### config.mk
export PLATFORM = ihp-sg13g2
export DESIGN_NAME = timer_ctrl
export DESIGN_NICKNAME = d
export VERILOG_FILES = /design/src/rtl/timer_ctrl.sv
export SDC_FILE = /design/constraint.sdc
export NUM_CORES = 1
export LEC_CHECK = 0
export ABC_AREA = 1
export BUFFER_PORTS_ARGS = -buffer_cell sg13g2_buf_2
export CAP_MARGIN = 25
export CORE_MARGIN = 18
export CORE_UTILIZATION = 45
export CTS_BUF_LIST = sg13g2_buf_8
export DETAILED_ROUTE_END_ITERATION = 7
export PLACE_DENSITY = 0.74
export REMOVE_ABC_BUFFERS = 1
export SLEW_MARGIN = 0
export SYNTH_ARGS = -nofsm -noshare
export SYNTH_HDL_FRONTEND = slang
export SYNTH_SLANG_ARGS = --single-unit
### constraint.sdc
create_clock -name clock -period 5.7 [get_ports clock]
set_input_delay 1.71 -clock clock [delete_from_list [all_inputs] [get_ports clock]]
set_output_delay 1.71 -clock clock [all_outputs]
set_load 0.01 [all_outputs]
### src/rtl/timer_ctrl.sv
// Run controller for the 7-segment countdown timer.
// Owns the one-second prescale counter and the remaining time, kept as BCD mm:ss.
module timer_ctrl #(
    parameter logic [31:0] TICK_PERIOD = 32'd50000000
) (
    input  logic        clock,
    input  logic        reset,
    input  logic        start,
    input  logic        pause,
    input  logic        clear,
    input  logic [6:0]  load_min,
    input  logic [5:0]  load_sec,
    output logic [31:0] counter,
    output logic        running,
    output logic [7:0]  min_bcd,
    output logic [7:0]  sec_bcd,
    output logic        done,
    output logic [1:0]  state
);

    typedef enum logic [1:0] {
        IDLE  = 2'd0,
        RUN   = 2'd1,
        PAUSE = 2'd2,
        DONE  = 2'd3
    } state_t;

    state_t      state_q, state_d;
    logic [31:0] counter_q, counter_d;
    logic [7:0]  min_q, min_d;
    logic [7:0]  sec_q, sec_d;
    logic        running_q, done_q;

    logic [6:0]  min_clamp;
    logic [6:0]  sec_clamp;
    logic        preset_nz;
    logic        wrap;
    logic [15:0] dec_time_v;

    function automatic logic [7:0] bin2bcd(input logic [6:0] v);
        logic [6:0] rem;
        logic [3:0] tens;
        rem  = v;
        tens = 4'd0;
        for (int i = 0; i < 9; i++) begin
            if (rem >= 7'd10) begin
                rem  = rem - 7'd10;
                tens = tens + 4'd1;
            end
        end
        return {tens, 4'(rem)};
    endfunction

    // Only called with a non-zero time, so the minutes borrow never underflows.
    function automatic logic [15:0] dec_time(input logic [7:0] m, input logic [7:0] s);
        logic [7:0] m_n;
        logic [7:0] s_n;
        m_n = m;
        s_n = s;
        if (s[3:0] != 4'd0) begin
            s_n = {s[7:4], s[3:0] - 4'd1};
        end else if (s[7:4] != 4'd0) begin
            s_n = {s[7:4] - 4'd1, 4'd9};
        end else begin
            s_n = 8'h59;
            if (m[3:0] != 4'd0) begin
                m_n = {m[7:4], m[3:0] - 4'd1};
            end else if (m[7:4] != 4'd0) begin
                m_n = {m[7:4] - 4'd1, 4'd9};
            end
        end
        return {m_n, s_n};
    endfunction

    assign min_clamp  = (load_min > 7'd99) ? 7'd99 : load_min;
    assign sec_clamp  = ({1'b0, load_sec} > 7'd59) ? 7'd59 : {1'b0, load_sec};
    assign preset_nz  = (min_clamp != 7'd0) || (sec_clamp != 7'd0);
    assign wrap       = (counter_q == TICK_PERIOD - 32'd1);
    assign dec_time_v = dec_time(min_q, sec_q);

    always_comb begin
        state_d   = state_q;
        counter_d = counter_q;
        min_d     = min_q;
        sec_d     = sec_q;
        if (clear) begin
            state_d   = IDLE;
            counter_d = 32'd0;
            min_d     = 8'h00;
            sec_d     = 8'h00;
        end else begin
            case (state_q)
                IDLE, DONE: begin
                    if (start && preset_nz) begin
                        state_d   = RUN;
                        counter_d = 32'd0;
                        min_d     = bin2bcd(min_clamp);
                        sec_d     = bin2bcd(sec_clamp);
                    end
                end
                RUN: begin
                    // start outranks pause even though start itself does nothing in RUN
                    if (pause && !start) begin
                        state_d = PAUSE;
                    end else if (wrap) begin
                        counter_d = 32'd0;
                        min_d     = dec_time_v[15:8];
                        sec_d     = dec_time_v[7:0];
                        if (dec_time_v == 16'h0000) begin
                            state_d = DONE;
                        end
                    end else begin
                        counter_d = counter_q + 32'd1;
                    end
                end
                PAUSE: begin
                    if (start) begin
                        state_d = RUN;
                    end
                end
                default: state_d = IDLE;
            endcase
        end
    end

    always_ff @(posedge clock or posedge reset) begin
        if (reset) begin
            state_q   <= IDLE;
            counter_q <= 32'd0;
            min_q     <= 8'h00;
            sec_q     <= 8'h00;
            running_q <= 1'b0;
            done_q    <= 1'b0;
        end else begin
            state_q   <= state_d;
            counter_q <= counter_d;
            min_q     <= min_d;
            sec_q     <= sec_d;
            running_q <= (state_d == RUN);
            done_q    <= (state_d == DONE);
        end
    end

    assign state   = state_q;
    assign counter = counter_q;
    assign min_bcd = min_q;
    assign sec_bcd = sec_q;
    assign running = running_q;
    assign done    = done_q;

endmodule

==> qor.yml, run 1 <==
outcome: "finished, final reports clean"
skew_ns: 0.004678
via_per_inst: 5.893
yosysWarnings: 1
htreeDepth: 3
worstSetupPathType: "in2reg"
ys_ff_latch: 52
grt_pass1_vias: 4190
routedLengthmetal2_mm: 8.387
synth_area_leaders: "dfrbpq_1 (35%), inv_1 (8.7%), nand2_1 (8.0%), a21oi_1 (7.9%), nor2_1 (7.7%)"
holdBufCountCts: 0
synthMostInstantiatedCell: "inv_1"
synth_compound_area_frac: 0.1653
crit_start: "load_min[2]"
muxShareOfSynthArea: 0.002510
track_usage: 0.07852
layout.cells.non_filler: 756
fill_cells: 953
row_count: 33
core_region_area_um2: 15750
dp_hpwl_mm: 12.25
cts_inserted_buffers: 9
hold_viol_final: 0
gp_congestion: 0.5300
io_buffers: 69
synth_cells: 622
synth_common_cells: "inv_1 (115), nand2_1 (80), nor2_1 (77)"
yosys.area_share.simple: 0.3656
ios: 70
place_ws_ns: -0.1536
end_kind: "flip-flop"
diodes: 0
slew_headroom: 0.8461
startpoint_type: "input pin"
die_w_um: 162.8
finalNetCount: 772
min_from: "counter[1]"
first_pass_iters: 4
min_period_ns: 5.617
n_tap_cell: 0
synth_comb_area_leader: "simple AND/OR/NAND/NOR gates"
crit_top_cell: "nand2_2"
wl_per_cell_um: 20.81
metal4_length_um: 580
cap_violations: 0
drive_gt1_frac: 0.1640
wl_metal3_mm: 6.762
fanout_violations: 0
clockBufferDepth: 2
clock.fmax_ghz: 0.1780
top_layer: "Metal4"
power_density_nw_per_um2: 173.9
critPathArrivalTime_ns: 5.68
crit_fanout: 6
synth_top_cell_by_area: "dfrbpq_1"
cp_slowest_cell: "xnor2_1"
drt_iter0_markers: 312
holdCritPathClass: "reg2reg"
worst_slack_ns: 0.08331
syn_area_um2: 7230
synth_seq_area_share: 0.3523
required_ns: 5.76
synthFlopType: "dfrbpq_1"
p_leak_uw: 0.4821
fin_tns_setup_ns: 0
clk_pin_slew_ns: 0.03
hold_ws_ns: 0.3040
synth-xor-area-share: 0.02008
cts_tree: "built"
synth.avg_cell_area_um2: 11.62
wirelength_mm: 15.73
ys_types: 28
min_period_over_period: 0.9854
rsz0062_at_grt: "yes"
finalSetupViolations: 0
insertion_delay_ns: 0.18
dpl.cell_count: 702
area_growth_pct: 18.72
max_stage_delay_ns: 0.17
drc: 0
drv_slew: 0
antenna_found_initial: 0
cts-root-buf: "buf_8"
worstReg2RegStart: "counter[0]"
grt_overflow_total: 0
ant_nets: 0
die_area_um2: 26490
cts_sinks: 52
fp.dieH_um: 162.8
via_count: 4455
yosysTopAreaCellShare: 0.3523
grt_pass1_wl_mm: 24.84
grt_max_degree: 9
start_util: 0.4592
worst_pin_slew_ns: 0.3859
peakVddDrop_uv: 3057
[critical path: cells and delay by family]
kind | cells | cell delay, ns
compound gates | 2 | 0.28
xor+xnor | 2 | 0.33
buf+inv | 2 | 0.16
simple gates | 40 | 3.19
[worst paths after layout]
path	endpoint	slack, ns	depth (start not counted)
min	counter[1]	0.30	2
min in group asynchronous	counter[4]	1.87	2
max	min_bcd[2]	0.08	46
min reg2reg	counter[1]	0.30	2
max in group asynchronous	counter[10]	3.06	5
max reg2reg	counter[31]	3.09	18
[flip-flops by register name, summed over array words and instances (netlist names)]
name and flops:
counter 32, min_bcd 8, sec_bcd 8, state 2, done 1, running 1
[layout by cell type (no fill, tap or decap), types with 12 or more instances in the layout]
cell type  Yosys  final
a21oi_1       63     60
a22oi_1       12     12
buf_1          6     58
buf_2          0     65
buf_8          0     12
dfrbpq_1      52     52
inv_1        115    118
nand2_1       80     76
nand2_2       32     36
nand3_1       44     44
nand4_1       13     13
nor2_1        77     76
nor3_1        25     25
o21ai_1       47     47
[kinds of logic after synthesis]
logic type                after synthesis
AOI/OAI and AO/OA                     127
xor gates and xnor gates               10
buffers and inverters                 122
DFF                                    52
muxes                                   1
and+or+nand+nor                       310
[metal layers]
metal   vias up  track usage
Metal5        -            0
Metal4        0            0
Metal3      119       0.1209
Metal2     1994       0.2026
Metal1     2342            -
[final cells by class]
type | instances | area (µm²) | area share
clock buffer | 9 | 212.3 | 0.02473
clock inverter | 4 | 21.77 | 0.002536
inverter | 116 | 638.7 | 0.07440
multi-input combinational | 448 | 4037 | 0.4703
sequential | 52 | 2547 | 0.2968
timing repair buffer | 127 | 1127 | 0.1313
[report_power, final]
group / switching, µW / internal [µW] / total [µW]
Sequential: 31.6 / 551 / 583
Clock: 91.5 / 118 / 210
Combinational: 433 / 267 / 700
Total: 556 / 936 / 1490
[timing repair]
| item | 4_1_cts | 5_1_grt |
|---|---|---|
| gates resized for setup | 0 | 14 |
| setup buffers | 0 | 41 |
| endpoints found under the setup margin | 0 | 6 |
[metrics by stage]
stage | power (µW) | instance area [µm²] | util
floorplan | 1074 | 7187 | -
global placement | 1195 | 7936 | 0.5040
detailed placement | 1217 | 7936 | 0.5040
CTS | 1429 | 8170 | 0.5188
global route | 1602 | 8584 | 0.5451
finish | 1493 | 8584 | 0.5451
No activity file was read; power rests on OpenSTA's default activity.
==> run 2: changes to the inputs <==
==> constraint.sdc (replaced) <==
create_clock -name clock -period 6.5 [get_ports clock]
set_input_delay 1.95 -clock clock [delete_from_list [all_inputs] [get_ports clock]]
set_output_delay 1.95 -clock clock [all_outputs]
set_load 0.01 [all_outputs]
==> qor.yml, run 2 (same netlist as run 1, synthesis figures left out) <==
grt_use_metal3: 0.1211  # was 0.1209
crit_top_cell: "nand2_2"  # unchanged
row_count: 33  # unchanged
power_density_nw_per_um2: 153.5  # was 173.9 nW/µm²
cp_slowest_cell: "xnor2_1"  # unchanged
cap_violations: 0  # unchanged
crit_fanout: 6  # unchanged
peakVddDrop_uv: 2917  # was 3057 µV
holdBufCountCts: 0  # unchanged
wl_per_cell_um: 20.65  # was 20.81 µm
start_util: 0.4592  # unchanged
finalSetupViolations: 0  # unchanged
antenna_found_initial: 0  # unchanged
drt_iter0_markers: 229  # was 312
ios: 70  # unchanged
postCtsSetupRepairBufs: 0  # unchanged
die_area_um2: 26490  # unchanged
timing.rr.end: "counter[31]"  # unchanged
routedLengthmetal2_mm: 7.736  # was 8.387 mm
htreeDepth: 3  # unchanged
io_buffers: 69  # unchanged
grt_overflow_total: 0  # unchanged
crit_buf_inv: 1  # was 2
metal2_usage: 0.1984  # was 0.2026
worstSetupPathType: "in2reg"  # unchanged
finalNetCount: 731  # was 772
ant_nets: 0  # unchanged
grt_pass1_vias: 4247  # was 4190
worst_pin_slew_ns: 0.3481  # was 0.3859 ns
dpl.cell_count: 702  # unchanged
p_leak_uw: 0.5064  # was 0.4821 µW
crit_family: "simple AND/OR/NAND/NOR gates"  # unchanged
fanout_violations: 0  # unchanged
diodes: 0  # unchanged
track_usage: 0.07766  # was 0.07852
slew_headroom: 0.8612  # was 0.8461
critPathArrivalTime_ns: 6.04  # was 5.68 ns
cts_sinks: 52  # unchanged
stdcell_area_um2: 8170  # was 8584 µm²
clock.fmax_ghz: 0.1671
core_region_area_um2: 15750  # unchanged
reg2reg_slack_ns: 3.92  # was 3.09 ns
whs_path_depth: 2  # unchanged
min_to: "counter[1]"  # unchanged
area_growth_pct: 13.00  # was 18.72%
insertion_delay_ns: 0.17  # was 0.18 ns
wirelength_mm: 14.77  # was 15.73 mm
n_tap_cell: 0  # unchanged
min_period_ns: 5.983
cts-root-buf: "buf_8"  # unchanged
holdCritPathClass: "reg2reg"  # unchanged
grtUsagemetal4: 0  # unchanged
ff2ff_path_depth: 18  # unchanged
largest_reg_flops: 32  # unchanged
worstReg2RegStart: "counter[3]"  # was counter[0]
cts_resized: 0  # unchanged
outcome: "finished, final reports clean"  # unchanged
gp_congestion: 0.5300  # unchanged
first_pass_iters: 4  # unchanged
cts_tree: "built"  # unchanged
drive_gt1_frac: 0.1608  # was 0.1640
die_w_um: 162.8  # unchanged
clockBufferDepth: 2  # unchanged
final_common_cell: "inv_1"  # unchanged
dp_hpwl_mm: 12.19  # was 12.25 mm
grt_max_degree: 9  # unchanged
min_period_over_period: 0.9204
wl_metal3_mm: 6.532  # was 6.762 mm
min_from: "counter[1]"  # unchanged
layout.cells.non_filler: 715  # was 756
fin_tns_setup_ns: 0  # unchanged
drc: 0  # unchanged
placed_area_um2: 7936  # unchanged
final_cell_mix: "inv_1 (119), nand2_1 (80), nor2_1 (77)"  # was inv_1 (118), nor2_1 (76), nand2_1 (76)
cts_inserted_buffers: 9  # unchanged
via_count: 4305  # was 4455
clk_pin_slew_ns: 0.03  # about the same
required_ns: 6.56  # was 5.76 ns
hold_ws_ns: 0.3006  # was 0.3040 ns
total_power_uw: 1254  # was 1493 µW
via_per_inst: 6.021  # was 5.893
skew_ns: 0.003609  # was 0.004678 ns
end_kind: "flip-flop"  # unchanged
grt_pass1_wl_mm: 24.67  # was 24.84 mm
rsz0062_at_grt: "no"  # was yes
drv_slew: 0  # unchanged
max_stage_delay_ns: 0.19  # was 0.17 ns
fp.dieH_um: 162.8  # unchanged
busiest_layer: "Metal2"  # unchanged
startpoint_type: "input pin"  # unchanged
hold_viol_final: 0  # unchanged
metal4_length_um: 498  # was 580 µm
## run 2: cell count changes in the layout (fill, tap and decap cells not counted)
cell,change
inv_1,+1
buf_8,-3
nor2_1,+1
buf_16,-1
nand2_2,-4
buf_2,+4
nand2_1,+4
nor2_2,-1
inv_2,-1
buf_1,-41
a21oi_2,-3
a21oi_1,+3
## run 2: layout make-up
type / count / area, µm²
fillers: 953 / 7577
multi-input cells: 448 / 4003
flip-flops and latches: 52 / 2547
repair buffers: 86 / 749.3
inverters: 116 / 636.9
clock buffers: 9 / 212.3
clock inverters: 4 / 21.77
## run 2: layer usage
metal   vias to the layer above  part of all wire
Metal2                     1945              0.52
Metal1                     2254                 -
Metal3                      106              0.44
Metal4                        0             0.034
Metal5                        -                 0
## run 2: worst reg2reg max path: stages (launching register included)
cell and delay [ns]:
dfrbpq_1 0.22, nand3_1 0.11, nor2_1 0.09, nand3_1 0.23, nor2_1 0.15, nand2_1 0.11, nor3_1 0.12, nand3_1 0.17
nand2b_1 0.16, nor2_1 0.10, nand3_1 0.11, nor2_1 0.13, nand3_1 0.13, nor2_1 0.12, inv_1 0.06, nor2_1 0.16
nand3_1 0.14, o21ai_1 0.12, a21oi_1 0.05
## run 2: worst max-delay path by stage
stage,depth (start not counted),startpoint,end
after floorplan,44,load_min[4],min_bcd[2]
after global placement,44,load_min[6],min_bcd[2]
after detailed placement,45,load_min[6],min_bcd[2]
after CTS,45,load_min[6],min_bcd[2]
after global routing,45,load_min[4],min_bcd[1]
final,44,load_min[6],min_bcd[2]
## run 2: through the flow
stage	util	setup slack [ns]
6_report	0.5188	0.5173
5_1_grt	0.5188	0.007418
4_1_cts	0.5188	0.5664
3_5_place_dp	0.5040	0.3884
3_3_place_gp	0.5040	0.7293
2_1_floorplan	-	1.042
## run 2: power by group
part | internal [µW] | switching [µW] | total, µW
registers | 483 | 27.8 | 511
clock network | 104 | 79.4 | 184
logic | 201 | 358 | 559
==> run 3: changes to the inputs <==
--- a/config.mk
+++ b/config.mk
@@ -8,7 +8,6 @@
 export ABC_AREA = 1
 export BUFFER_PORTS_ARGS = -buffer_cell sg13g2_buf_2
 export CAP_MARGIN = 25
-export CORE_MARGIN = 18
 export CORE_UTILIZATION = 45
 export CTS_BUF_LIST = sg13g2_buf_8
 export DETAILED_ROUTE_END_ITERATION = 7
==> qor.yml, run 3 (same netlist as run 1, synthesis figures left out) <==
cts_tree: "built"  # unchanged
power_density_nw_per_um2: 153.9  # was 153.5 nW/µm²
cp_slowest_cell: "xnor2_1"  # unchanged
cap_violations: 0  # unchanged
diodes: 0  # unchanged
skew_ns: 0.004695  # was 0.003609 ns
worst_slack_ns: 0.4903  # was 0.5173 ns
crit_fanout: 6  # unchanged
cts_inserted_buffers: 9  # unchanged
grt_overflow_total: 0  # unchanged
holdBufCountCts: 0  # unchanged
hold_viol_final: 0  # unchanged
place_ws_ns: 0.3601  # was 0.3884 ns
die_area_um2: 26160  # was 26490 µm²
clk_pin_slew_ns: 0.03  # about the same
drv_slew: 0  # unchanged
routedLengthmetal2_mm: 8.071  # was 7.736 mm
whs_path_depth: 2  # unchanged
min_period_over_period: 0.9246  # was 0.9204
cts_resized: 0  # unchanged
grt_max_degree: 9  # unchanged
startpoint_type: "input pin"  # unchanged
critPathArrivalTime_ns: 6.07  # was 6.04 ns
gp_congestion: 0.5312  # was 0.5300
final_util: 0.5188  # unchanged
largest_reg_flops: 32  # unchanged
hold_ws_ns: 0.3002  # was 0.3006 ns
worst_pin_slew_ns: 0.3628  # was 0.3481 ns
htreeDepth: 3  # unchanged
finalSetupViolations: 0  # unchanged
via_count: 4236  # was 4305
clockBufferDepth: 2  # unchanged
max_stage_delay_ns: 0.19  # about the same
fin_tns_setup_ns: 0  # unchanged
drive_gt1_frac: 0.1608  # unchanged
final_cell_mix: "inv_1 (119), nand2_1 (80), nor2_1 (77)"  # unchanged
peakVddDrop_uv: 2056  # was 2917 µV
slew_headroom: 0.8553  # was 0.8612
drt_iter0_markers: 210  # was 229
outcome: "finished, final reports clean"  # unchanged
start_util: 0.4592  # unchanged
wl_per_cell_um: 20.91  # was 20.65 µm
clock.fmax_ghz: 0.1664  # was 0.1671 GHz
holdCritPathClass: "reg2reg"  # unchanged
fp.dieH_um: 161.8  # was 162.8 µm
p_leak_uw: 0.5005  # was 0.5064 µW
ios: 70  # unchanged
cts-root-buf: "buf_8"  # unchanged
ant_nets: 0  # unchanged
wirelength_mm: 14.95  # was 14.77 mm
first_pass_iters: 4  # unchanged
ff2ff_path_depth: 18  # unchanged
postCtsSetupRepairBufs: 0  # unchanged
grt_pass1_vias: 4116  # was 4247
min_period_ns: 6.010  # was 5.983 ns
core_region_area_um2: 15750  # unchanged
cts_sinks: 52  # unchanged
area_growth_pct: 13.00  # unchanged
final_common_cell: "inv_1"  # unchanged
fanout_violations: 0  # unchanged
n_tap_cell: 0  # unchanged
drc: 0  # unchanged
worstSetupPathType: "in2reg"  # unchanged
crit_top_cell: "nand2_2"  # unchanged
die_w_um: 161.8  # was 162.8 µm
track_usage: 0.07778  # was 0.07766
row_count: 33  # unchanged
antenna_found_initial: 0  # unchanged
required_ns: 6.56  # about the same
wl_metal3_mm: 6.525  # was 6.532 mm
io_buffers: 69  # unchanged
metal4_length_um: 353  # was 498 µm
end_kind: "flip-flop"  # unchanged
rsz0062_at_grt: "no"  # unchanged
finalNetCount: 731  # unchanged
fill_cells: 971  # was 953
grt_pass1_wl_mm: 24.35  # was 24.67 mm
insertion_delay_ns: 0.18  # was 0.17 ns
dp_hpwl_mm: 12.25  # was 12.19 mm
via_per_inst: 5.924  # was 6.021
-- run 3: power breakdown --
| part | total, µW | switching (µW) | internal, µW |
|---|---|---|---|
| registers | 512 | 28.5 | 483 |
| logic | 562 | 361 | 201 |
| clock network | 183 | 79.1 | 104 |
-- run 3: area by class of cell --
| class | instances | area, µm² | area share |
|---|---|---|---|
| clock buffer | 9 | 212.3 | 0.02598 |
| sequential | 52 | 2547 | 0.3118 |
| clock inverter | 4 | 21.77 | 0.002665 |
| inverter | 116 | 636.9 | 0.07795 |
| timing repair buffer | 86 | 749.3 | 0.09172 |
| multi-input combinational | 448 | 4003 | 0.4899 |
-- run 3: stage by stage --
stage / total power [µW] / std cells / instance area, µm²
after detailed placement: 1073 / 702 / 7936
after global routing: 1346 / 715 / 8170
after global placement: 1048 / 702 / 7936
after floorplan: 942.0 / 616 / 7187
final: 1257 / 715 / 8170
after CTS: 1258 / 715 / 8170
-- run 3: worst max-delay path: cells and delay by family --
family / cells / cell delay (ns)
AND/OR/NAND/NOR: 40 / 3.52
AO/OA/AOI/OAI: 1 / 0.15
buffers and inverters: 1 / 0.07
XOR/XNOR: 2 / 0.35
-- run 3: final timing paths --
check                             from     endpoint  slack, ns
max in group asynchronous        reset  counter[13]       3.59
min reg2reg                 counter[1]   counter[1]       0.30
min                         counter[1]   counter[1]       0.30
min in group asynchronous        reset  counter[26]       2.10
max                        load_min[6]   min_bcd[2]       0.49
max reg2reg                 counter[3]  counter[31]       3.91
-- run 3: routing by layer --
metal   GRT usage  part of all wire  up-vias
Metal5          0                 0        -
Metal4          0             0.024        0
Metal3     0.1183              0.44       80
Metal2     0.2025              0.54     1896
Metal1          -                 -     2260
